**config.mk**
```make
export PLATFORM = asap7
export DESIGN_NAME = alu_serial_seq
export DESIGN_NICKNAME = d
export VERILOG_FILES = /design/src/rtl/alu_serial_seq.sv
export SDC_FILE = /design/constraint.sdc
export NUM_CORES = 1
export LEC_CHECK = 0
export BUFFER_PORTS_ARGS = -buffer_cell BUFx2_ASAP7_75t_R
export CAP_MARGIN = 20
export CELL_PAD_IN_SITES_DETAIL_PLACEMENT = 0
export CELL_PAD_IN_SITES_GLOBAL_PLACEMENT = 1
export CORE_UTILIZATION = 40
export CORNER = WC
export DETAILED_ROUTE_END_ITERATION = 8
export PLACE_DENSITY = 0.83
export SLEW_MARGIN = 25
export SYNTH_ARGS = -nofsm -noshare
export SYNTH_HDL_FRONTEND = slang
export SYNTH_SLANG_ARGS = --single-unit
export TNS_END_PERCENT = 30
```
**constraint.sdc**
```tcl
# times in ps, capacitances in fF
create_clock -name clk -period 1110 [get_ports clk]
set_clock_uncertainty 5 [all_clocks]
set_input_delay 222 -clock clk [delete_from_list [all_inputs] [get_ports clk]]
set_output_delay 222 -clock clk [all_outputs]
set_load 0.5 [all_outputs]
```
**src/rtl/alu_serial_seq.sv**
```systemverilog
// rtl/alu_serial_seq.sv - bit-serial ALU sequencer, one cell evaluation per clock, LSB first
module alu_serial_seq #(
  parameter int WIDTH = 32
) (
  input  logic             clk,
  input  logic             rst,
  input  logic             req_valid,
  output logic             req_ready,
  input  logic [3:0]       req_op,
  input  logic [WIDTH-1:0] req_a,
  input  logic [WIDTH-1:0] req_b,
  output logic             resp_valid,
  input  logic             resp_ready,
  output logic [WIDTH-1:0] resp_result,
  output logic             resp_zero,
  output logic             resp_carry,
  output logic             resp_overflow
);

  localparam int CW = (WIDTH <= 2) ? 1 : $clog2(WIDTH);
  localparam logic [CW-1:0] LAST = CW'(WIDTH - 1);

  typedef enum logic [1:0] {
    IDLE = 2'd0,
    RUN  = 2'd1,
    DONE = 2'd2
  } state_t;

  state_t           state_q, state_d;
  logic [WIDTH-1:0] a_q, a_d;
  logic [WIDTH-1:0] b_q, b_d;
  logic [3:0]       op_q, op_d;
  logic [CW-1:0]    cnt_q, cnt_d;
  logic             c_q, c_d;
  logic [WIDTH-1:0] result_q, result_d;
  logic             carry_q, carry_d;
  logic             ovf_q, ovf_d;
  logic             zero_q, zero_d;

  // Operands shift right each RUN cycle so the cell always sees bit 0.
  logic             ai, bi, sum, co, bit_res;
  logic [WIDTH-1:0] shifted, final_res;

  // Single 1-bit ALU cell plus result assembly for the current bit.
  always_comb begin
    ai  = a_q[0] ^ op_q[3];
    bi  = b_q[0] ^ op_q[2];
    sum = ai ^ bi ^ c_q;
    co  = (ai & bi) | (ai & c_q) | (bi & c_q);
    case (op_q[1:0])
      2'b00:   bit_res = ai & bi;
      2'b01:   bit_res = ai | bi;
      2'b10:   bit_res = sum;
      default: bit_res = 1'b0;  // less input is tied low for every bit
    endcase
    shifted   = {bit_res, result_q[WIDTH-1:1]};
    final_res = shifted;
    // SLT: the MSB cell's set output (its raw sum) lands in bit 0.
    if (op_q[1:0] == 2'b11) final_res[0] = sum;
  end

  assign req_ready     = (state_q == IDLE) && !rst;
  assign resp_valid    = (state_q == DONE);
  assign resp_result   = result_q;
  assign resp_zero     = zero_q;
  assign resp_carry    = carry_q;
  assign resp_overflow = ovf_q;

  // Next-state and datapath register updates.
  always_comb begin
    state_d  = state_q;
    a_d      = a_q;
    b_d      = b_q;
    op_d     = op_q;
    cnt_d    = cnt_q;
    c_d      = c_q;
    result_d = result_q;
    carry_d  = carry_q;
    ovf_d    = ovf_q;
    zero_d   = zero_q;
    case (state_q)
      IDLE: begin
        if (req_valid && req_ready) begin
          state_d = RUN;
          a_d     = req_a;
          b_d     = req_b;
          op_d    = req_op;
          cnt_d   = '0;
          c_d     = req_op[2];
        end
      end
      RUN: begin
        a_d      = a_q >> 1;
        b_d      = b_q >> 1;
        c_d      = co;
        cnt_d    = cnt_q + CW'(1);
        result_d = shifted;
        if (cnt_q == LAST) begin
          state_d  = DONE;
          result_d = final_res;
          carry_d  = co;
          ovf_d    = c_q ^ co;
          zero_d   = (final_res == '0);
        end
      end
      DONE: begin
        if (resp_ready) state_d = IDLE;
      end
      default: state_d = IDLE;
    endcase
  end

  // State register; reset discards any operation in flight.
  always_ff @(posedge clk or posedge rst) begin
    if (rst) begin
      state_q  <= IDLE;
      a_q      <= '0;
      b_q      <= '0;
      op_q     <= '0;
      cnt_q    <= '0;
      c_q      <= 1'b0;
      result_q <= '0;
      carry_q  <= 1'b0;
      ovf_q    <= 1'b0;
      zero_q   <= 1'b0;
    end else begin
      state_q  <= state_d;
      a_q      <= a_d;
      b_q      <= b_d;
      op_q     <= op_d;
      cnt_q    <= cnt_d;
      c_q      <= c_d;
      result_q <= result_d;
      carry_q  <= carry_d;
      ovf_q    <= ovf_d;
      zero_q   <= zero_d;
    end
  end

endmodule

```
==> impl_metrics.env, run 1 <==
export IMPL_max_stage_delay_ps=153
export IMPL_worst_setup_path_type="register to primary output"
export IMPL_endpoint_kind="primary output"
export IMPL_postRouteWirelength_um=1710
export IMPL_ir_drop_mv=1.03
export IMPL_fin_crit_sh_pct=60.4
export IMPL_yosys_area_top_type="DFFASRHQNx1"
export IMPL_min_path_cells=1
export IMPL_antenna_cells=0
export IMPL_cts_sinks=111
export IMPL_port_buffers=108
export IMPL_path_buf_inv=2
export IMPL_netlist_area_um2=92.8
export IMPL_reg2reg_depth=4
export IMPL_cp_top_family="flip-flops"
export IMPL_viasPerCell=6.53
export IMPL_syn_avg_cell_area_um2=0.159
export IMPL_postCtsHoldBufs=0
export IMPL_final_area_um2=108
export IMPL_slowest_stage="DFFASRHQNx1"
export IMPL_cts_buffers=9
export IMPL_cts_buffer_depth=2
export IMPL_max_freq_ghz=1.49
export IMPL_layout_drive_gt1_share_pct=40.9
export IMPL_coreArea_um2=229
export IMPL_globalplace_congestion=0.529
export IMPL_cts_resized=0
export IMPL_async_flop_share_pct=100
export IMPL_vias=5885
export IMPL_rows=56
export IMPL_grt_usage_pct=7.05
export IMPL_slew_viol_final=0
export IMPL_fin_cells=901
export IMPL_grt_pass1_vias=5476
export IMPL_synth_area_leaders="DFFASRHQNx1 45%, OA31x2 14%, AND2x2 6.2%, NAND2x1 5.7%, NOR2x1 4.9%"
export IMPL_placed_cell_area_um2=105
export IMPL_drt_iter0_drc=145
export IMPL_cap_violations=0
export IMPL_grt_pass1_wl_um=2750
export IMPL_final_nets=857
export IMPL_finalCriticalPeriod_ps=671
export IMPL_final_core_util_pct=47.1
export IMPL_drtPass1Iterations=4
export IMPL_crit_fanout=37
export IMPL_tightestPinTransition_ps=220
export IMPL_drc_errors=0
export IMPL_power_density_nw_per_um2=4110
export IMPL_mostFrequentLayoutCell="BUFx2"
export IMPL_slew_headroom_pct=31.4
export IMPL_yosysSeqAreaShare_pct=45.3
export IMPL_crit_path_cell_trace="INVx3, AND2x2, BUFx2"
export IMPL_rsz0062_at_grt="no"
export IMPL_power_mw=0.444
export IMPL_synth_cell_types=34
export IMPL_htreeDepth=3
export IMPL_dieWidth_um=17.2
export IMPL_layout_setup_ws_ps=439
export IMPL_status="finished clean"
export IMPL_postCtsSetupBuffers=0
export IMPL_layout_common_cells="114 x BUFx2, 111 x DFFASRHQNx1, 111 x TIEHIx1, 66 x AND2x2, 61 x NAND2x1"
export IMPL_cts_clk_slew_worst_paths_ps=42
export IMPL_initial_core_util_pct=40.5
export IMPL_path_depth=3
export IMPL_tritoncts="built"
export IMPL_leakage_nw=996
export IMPL_die_h_um=17.2
export IMPL_min_path_type="register to register"
export IMPL_pre_cts_ws_ps=392
export IMPL_hpwl_um=1160
export IMPL_synthCells=584
export IMPL_dp_cells=879
export IMPL_cp_required_ps=883
export IMPL_grt_max_degree=85
export IMPL_die_area_um2=297
export IMPL_ys_seq_elements=111
export IMPL_hold_viol=0
export IMPL_yosys_warnings=1
export IMPL_cts_root_buf="BUFx4"
export IMPL_cp_arrival_ps=444
export IMPL_ant_nets=0
export IMPL_whs_ps=78.8
export IMPL_crit_path_start_kind="register"
export IMPL_grt_remaining_overflow=0
export IMPL_synth_top_area_share_pct=45.3
export IMPL_wl_per_cell_um=1.89
export IMPL_syn2layout_area_growth_pct=16.3
export IMPL_tns_ps=0
export IMPL_clk_latency_ps=99
export IMPL_ys_flop_type="DFFASRHQNx1"
export IMPL_setup_viol=0
export IMPL_io_pins=109
-- layer usage --
layer  wire [µm]  track usage [%]  vias up
M3           805             13.4      294
M2           707             17.1     3284
M6             0                0        0
M1             -                -     2223
M7             0                0        -
M5            70             2.29        0
M4           121             1.90       84
-- state kept, by name, indices dropped and copies added (netlist names) --
register       count
a_q               32
b_q               32
resp_result       32
cnt_q              5
op_q               4
state_q            2
c_q                1
resp_carry         1
resp_overflow      1
resp_zero          1
-- cell type report --
cell class	instances	area, µm²
Fill cell	1205	121
Multi-Input combinational cell	380	43.7
Sequential cell	111	42.1
Timing Repair Buffer	121	10.1
Tie cell	111	4.86
Tap cell	112	3.27
Inverter	50	2.27
Clock buffer	12	1.14
Clock inverter	4	0.569
-- worst register-to-register path, stage delays in order (launching register included) --
cell and delay [ps]:
DFFASRHQNx1 99, INVx1 62, AND2x2 133, BUFx3 151
OA31x2 95
-- kinds of logic (layout without fill, tap and decap cells) --
family / count (synthesis) / after routing / share of synthesized area [%]
AO/OA/AOI/OAI: 123 / 123 / 21.4
XOR/XNOR: 4 / 4 / 0.691
adder cells (fa/ha/maj): 2 / 2 / 0.361
buffers and inverters: 92 / 187 / 7.57
flip-flops: 111 / 111 / 45.3
other: 1 / 111 / 0.0471
AND/OR/NAND/NOR: 251 / 251 / 24.7
-- power by group --
part | switching [mW] | internal (mW)
combinational | 0.0950 | 0.118
sequential | 0.0329 | 0.151
clock | 0.0304 | 0.0152
total | 0.158 | 0.284
-- Yosys cell counts, types with 9 or more instances --
| cell type | n |
|---|---|
| NOR2x2 | 10 |
| NAND2x1 | 61 |
| INVx1 | 48 |
| BUFx3 | 18 |
| NOR2x1 | 52 |
| AO21x1 | 9 |
| OR3x1 | 34 |
| OA21x2 | 36 |
| DFFASRHQNx1 | 111 |
| BUFx2 | 13 |
| OA31x2 | 60 |
| AND2x2 | 66 |
-- worst paths after layout --
path	start	to	slack (ps)
setup / recovery	state_q[1]	resp_valid	439
hold / removal	resp_result[0]	resp_result[0]	79
setup reg to reg	state_q[0]	a_q[13]	538
hold reg to reg	resp_result[0]	resp_result[0]	79
max in group asynchronous	rst	resp_result[5]	771
min in group asynchronous	rst	b_q[15]	129
(Power assumes the default switching activity.)
==> run 2, diff against run 1 <==
ABC_AREA = 1   (was default)
PLACE_DENSITY = 0.84   (was 0.83)
clock period = 620 ps   (was 1110 ps; I/O delays follow)
==> run 2 against run 1 <==
  * Non-clock buffer count unchanged
  * Hold slack worse by 38 ps
  * Routed wire length down 9.0%
  * Largest power group unchanged
  * Sequential power up 82%
  * Global-route usage down 0.24 points
  * Area after synthesis down 7.3%
  * Sequential share of layout area up 1.9 points
  * Synthesized cell count up 3.3%
  * Total power up 98%
==> impl_metrics.env, run 2 <==
export IMPL_leakage_nw=950
export IMPL_rsz0062_at_grt="no"
export IMPL_rr_startpoint="state_q[1]"
export IMPL_cts_buffer_depth=2
export IMPL_initial_core_util_pct=40.4
export IMPL_fin_crit_sh_pct=76.7
export IMPL_finalCriticalPeriod_ps=476
export IMPL_tritoncts="built"
export IMPL_synthCells=603
export IMPL_grt_pass1_vias=5432
export IMPL_slew_headroom_pct=31.4
export IMPL_htreeDepth=3
export IMPL_postCtsSetupBuffers=0
export IMPL_final_nets=873
export IMPL_die_h_um=16.7
export IMPL_drc_errors=0
export IMPL_synth_common_cells="111 x DFFASRHQNx1, 108 x NOR2x1, 104 x AO21x1"
export IMPL_netlist_area_um2=86.1
export IMPL_rows=54
export IMPL_tns_ps=0
export IMPL_reg2reg_depth=5
export IMPL_viasPerCell=6.31
export IMPL_yosysMostFrequentCell="DFFASRHQNx1"
export IMPL_ant_nets=0
export IMPL_antenna_cells=0
export IMPL_synth_top_area_share_pct=48.9
export IMPL_drt_m2_wl_um=658
export IMPL_yosysSeqAreaShare_pct=48.9
export IMPL_final_core_util_pct=48.3
export IMPL_crit_path_start_kind="register"
export IMPL_port_buffers=108
export IMPL_async_flop_share_pct=100
export IMPL_worst_setup_path_type="register to register"
export IMPL_fillers=1156
export IMPL_ir_drop_mv=2.84
export IMPL_postRouteWirelength_um=1550
export IMPL_wl_m3_um=702
export IMPL_cts_buffers=9
export IMPL_layout_common_cells="111 x DFFASRHQNx1, 111 x TIEHIx1, 110 x BUFx2, 108 x NOR2x1, 104 x AO21x1"
export IMPL_hpwl_um=1060
export IMPL_tightestPinTransition_ps=219
export IMPL_power_density_nw_per_um2=8510
export IMPL_reg2reg_to="resp_carry"
export IMPL_dieWidth_um=16.7
export IMPL_yosys_area_top_type="DFFASRHQNx1"
export IMPL_setup_viol=0
export IMPL_syn_avg_cell_area_um2=0.143
export IMPL_drt_iter0_drc=176
export IMPL_vias=5764
export IMPL_grt_remaining_overflow=0
export IMPL_cts_sinks=111
export IMPL_grt_pass1_wl_um=2510
export IMPL_r2r_slack_ps=144
export IMPL_cts_resized=0
export IMPL_cp_arrival_ps=551
export IMPL_wl_per_cell_um=1.70
export IMPL_synth_area_leaders="DFFASRHQNx1 49%, NOR2x1 11%, AO21x1 11%, OAI21x1 9.1%, OR3x1 6.3%"
export IMPL_syn2layout_area_growth_pct=19.7
export IMPL_grt_usage_pct=6.81
export IMPL_min_path_type="input pin to register"
export IMPL_ys_seq_elements=111
export IMPL_endpoint_kind="register"
export IMPL_cts_root_buf="BUFx4"
export IMPL_hold_end="op_q[0]"
export IMPL_wl_m4_um=120
export IMPL_min_from="req_op[0]"
export IMPL_io_pins=109
export IMPL_hold_viol=0
export IMPL_globalplace_congestion=0.539
export IMPL_yosys_warnings=1
export IMPL_crit_fanout=65
export IMPL_clk_latency_ps=103
export IMPL_drtPass1Iterations=2
export IMPL_max_freq_ghz=2.10
export IMPL_postCtsHoldBufs=0
export IMPL_cap_violations=0
export IMPL_synth_cell_types=28
export IMPL_status="finished clean"
export IMPL_cp_required_ps=695
export IMPL_cts_clk_slew_worst_paths_ps=50
export IMPL_ys_flop_type="DFFASRHQNx1"
export IMPL_min_path_cells=2
export IMPL_layout_drive_gt1_share_pct=19.0
export IMPL_die_area_um2=278
export IMPL_coreArea_um2=213
export IMPL_grt_max_degree=103
export IMPL_slew_viol_final=0
## run 2: changes by cell type after synthesis, moves of 6 or more
cell     change
AO21x1      +95
OAI21x1     +63
AND2x2      -62
OA31x2      -60
NOR2x1      +56
NAND2x1     -38
OA21x2      -35
OR3x1       +28
BUFx2       +25
BUFx3       -14
NOR2x2       -9
AND4x1       -7
AND3x1       -6
BUFx12f      -6
## run 2: worst max-delay path, cell delays in order, from the launching register on
cell,delay (ps)
DFFASRHQNx1,127
NAND2x2,46
BUFx5,104
NOR3x1,98
NAND2x1,33
OA21x2,36
## run 2: cell type report
type	count	area (µm²)	share of cell area (%)
clock buffers	9	0.919	0.891
well taps	108	3.15	3.06
repair buffers	121	10.1	9.84
inverters	49	2.29	2.22
clock inverters	7	1.39	1.34
tie cells	111	4.86	4.71
flip-flops and latches	111	42.1	40.8
multi-input cells	397	38.3	37.1
## run 2: how the worst max path moves through the flow
stage,endpoint,from
6_report,resp_carry,state_q[1]
3_5_place_dp,resp_carry,state_q[1]
2_1_floorplan,a_q[0],rst
5_1_grt,resp_carry,state_q[1]
3_3_place_gp,resp_carry,state_q[1]
4_1_cts,resp_carry,state_q[1]
## run 2: cell families (layout without fill, tap and decap cells)
group           after synthesis  in the layout  synth area share [%]
compound gates              182            182                  21.3
xor+xnor                      6              6                  1.12
fa+ha+maj                     1              1                 0.237
buf+inv                      94            186                  6.64
flops                       111            111                  48.9
other cells                   1            111                0.0508
simple gates                208            208                  21.8
## run 2: through the flow
step / instance area, µm² / cells / hold WS, ps / power [mW] / setup WS [ps]
2_1_floorplan: 90.9 / 713 / 83.8 / 0.731 / 13.9
3_3_place_gp: 99.6 / 893 / 88.3 / 0.785 / 150
3_5_place_dp: 99.6 / 893 / 88.7 / 0.789 / 144
4_1_cts: 102 / 909 / 36.4 / 0.876 / 142
5_1_grt: 103 / 913 / 32.1 / 0.916 / 129
6_report: 103 / 913 / 40.8 / 0.878 / 144
## run 2: where the power goes
group	internal, mW	switching, mW
sequential	0.278	0.0566
combinational	0.218	0.236
clock	0.0275	0.0611
total	0.523	0.353
## run 2: per-layer routing
metal	GRT usage, %	share of wire (%)	up-vias
M5	2.54	4.6	0
M2	16.6	42	3167
M6	0	0	0
M7	0	0	-
M1	-	-	2258
M4	2.27	7.7	72
M3	12.3	45	267
==> run 3, diff against run 2 <==
ABC_AREA = 0   (was 1)
PLACE_DENSITY = 0.83   (was 0.84)
clock period = 480 ps   (was 620 ps; I/O delays follow)
==> run 3 against run 2 <==
  * Via count is 3.2% higher
  * First-iteration DRC count is 20% lower
  * Critical path type is now register to primary output
  * Total power is 19% higher
  * Cell count is 0.88% higher
  * Utilization is 0.47 points lower
  * Hold slack worse by 22 ps
  * Combinational power is 9.9% higher
  * Critical path depth is 2 lower
  * Worst setup slack worse by 120 ps
  * Largest cell class is now multi-input combinational cells
==> impl_metrics.env, run 3 (same netlist as run 1, synthesis figures left out) <==
export IMPL_reg2reg_to="a_q[17]"
export IMPL_postCtsHoldBufs=0
export IMPL_wl_per_cell_um=1.88
export IMPL_min_path_type="input pin to register"
export IMPL_final_area_um2=110
export IMPL_globalplace_congestion=0.531
export IMPL_dp_cells=898
export IMPL_cap_violations=0
export IMPL_clk_latency_ps=99
export IMPL_endpoint_kind="primary output"
export IMPL_power_mw=1.05
export IMPL_grt_remaining_overflow=0
export IMPL_rows=56
export IMPL_multi_input_area_um2=43.7
export IMPL_layout_drive_gt1_share_pct=42.4
export IMPL_layout_common_cells="124 x BUFx2, 111 x DFFASRHQNx1, 111 x TIEHIx1, 66 x AND2x2, 61 x NAND2x1"
export IMPL_grt_pass1_vias=5683
export IMPL_whs_ps=18.6
export IMPL_vias=5951
export IMPL_slew_headroom_pct=52.1
export IMPL_fin_crit_sh_pct=94.9
export IMPL_cts_clk_slew_worst_paths_ps=48
export IMPL_reg2reg_depth=6
export IMPL_r2r_slack_ps=35
export IMPL_drc_errors=0
export IMPL_hold_viol=0
export IMPL_viasPerCell=6.46
export IMPL_mostFrequentLayoutCell="BUFx2"
export IMPL_power_density_nw_per_um2=9540
export IMPL_cp_top_family="flip-flops"
export IMPL_syn2layout_area_growth_pct=18.2
export IMPL_final_core_util_pct=47.8
export IMPL_crit_path_cell_trace="BUFx5, AND2x2, BUFx2"
export IMPL_path_buf_inv=2
export IMPL_grt_max_degree=81
export IMPL_cp_required_ps=379
export IMPL_drtPass1Iterations=3
export IMPL_tightestPinTransition_ps=153
export IMPL_die_h_um=17.2
export IMPL_die_area_um2=297
export IMPL_fillers=1195
export IMPL_finalCriticalPeriod_ps=456
export IMPL_ant_nets=0
export IMPL_grt_pass1_wl_um=2820
export IMPL_cts_root_buf="BUFx4"
export IMPL_grt_usage_pct=7.24
export IMPL_crit_start="state_q[0]"
export IMPL_dieWidth_um=17.2
export IMPL_cts_buffer_depth=2
export IMPL_cts_buffers=9
export IMPL_tritoncts="built"
export IMPL_coreArea_um2=229
export IMPL_crit_path_start_kind="register"
export IMPL_hpwl_um=1220
export IMPL_max_stage_delay_ps=108
export IMPL_rr_startpoint="state_q[1]"
export IMPL_setup_viol=0
export IMPL_crit_fanout=36
export IMPL_endpoint="resp_valid"
export IMPL_htreeDepth=3
export IMPL_worst_setup_path_type="register to primary output"
export IMPL_postRouteWirelength_um=1730
export IMPL_port_buffers=108
export IMPL_final_nets=877
export IMPL_fin_cells=921
export IMPL_cts_sinks=111
export IMPL_path_depth=3
export IMPL_slew_viol_final=0
export IMPL_leakage_nw=1050
export IMPL_ir_drop_mv=2.38
export IMPL_antenna_cells=0
export IMPL_initial_core_util_pct=40.5
export IMPL_max_freq_ghz=2.20
export IMPL_slowest_stage="DFFASRHQNx1"
export IMPL_drt_iter0_drc=141
export IMPL_cp_arrival_ps=355
export IMPL_status="finished clean"
export IMPL_regArea_um2=42.1
export IMPL_io_pins=109
export IMPL_placed_cell_area_um2=107
run 3: repair_timing:
action / in CTS / in global routing
pin swaps: 0 / 0
endpoints found under the hold margin: 0 / 0
gates resized for setup: 3 / 1
gates cloned: 0 / 0
setup buffers: 0 / 3
endpoints found under the setup margin: 2 / 2
run 3: how the worst min path moves through the flow:
stage / from / end / slack [ps] / depth (start not counted)
6_report: req_op[1] / op_q[1] / 19 / 2
3_3_place_gp: resp_result[0] / resp_result[0] / 79 / 1
2_1_floorplan: resp_result[0] / resp_result[0] / 76 / 1
5_1_grt: req_op[1] / op_q[1] / 9 / 2
4_1_cts: req_op[1] / op_q[1] / 14 / 2
3_5_place_dp: resp_result[0] / resp_result[0] / 80 / 1
run 3: layer usage:
metal / wire, µm / GRT usage (%)
M2: 728 / 17.6
M3: 839 / 14.2
M4: 103 / 1.39
M5: 55 / 2.30
M6: 0 / 0
M7: 0 / 0
run 3: final cells by class:
cell class / instances / share of cell area [%]
sequential: 111 / 38.3
timing repair buffer: 141 / 10.7
multi-input combinational: 380 / 39.8
inverter: 50 / 2.07
clock inverter: 3 / 0.239
tap: 112 / 2.98
tie: 111 / 4.42
clock buffer: 13 / 1.46
run 3: where the power goes:
part           switching, mW  internal, mW
Clock                 0.0700        0.0514
Combinational          0.222         0.277
Sequential            0.0761         0.350
run 3: metrics by stage:
step | TNS [ps] | worst slack, ps
2_1_floorplan | 0 | 12.2
3_3_place_gp | 0 | 49.3
3_5_place_dp | 0 | 49.0
4_1_cts | 0 | 5.92
5_1_grt | -0.224 | -0.224
6_report | 0 | 24.5
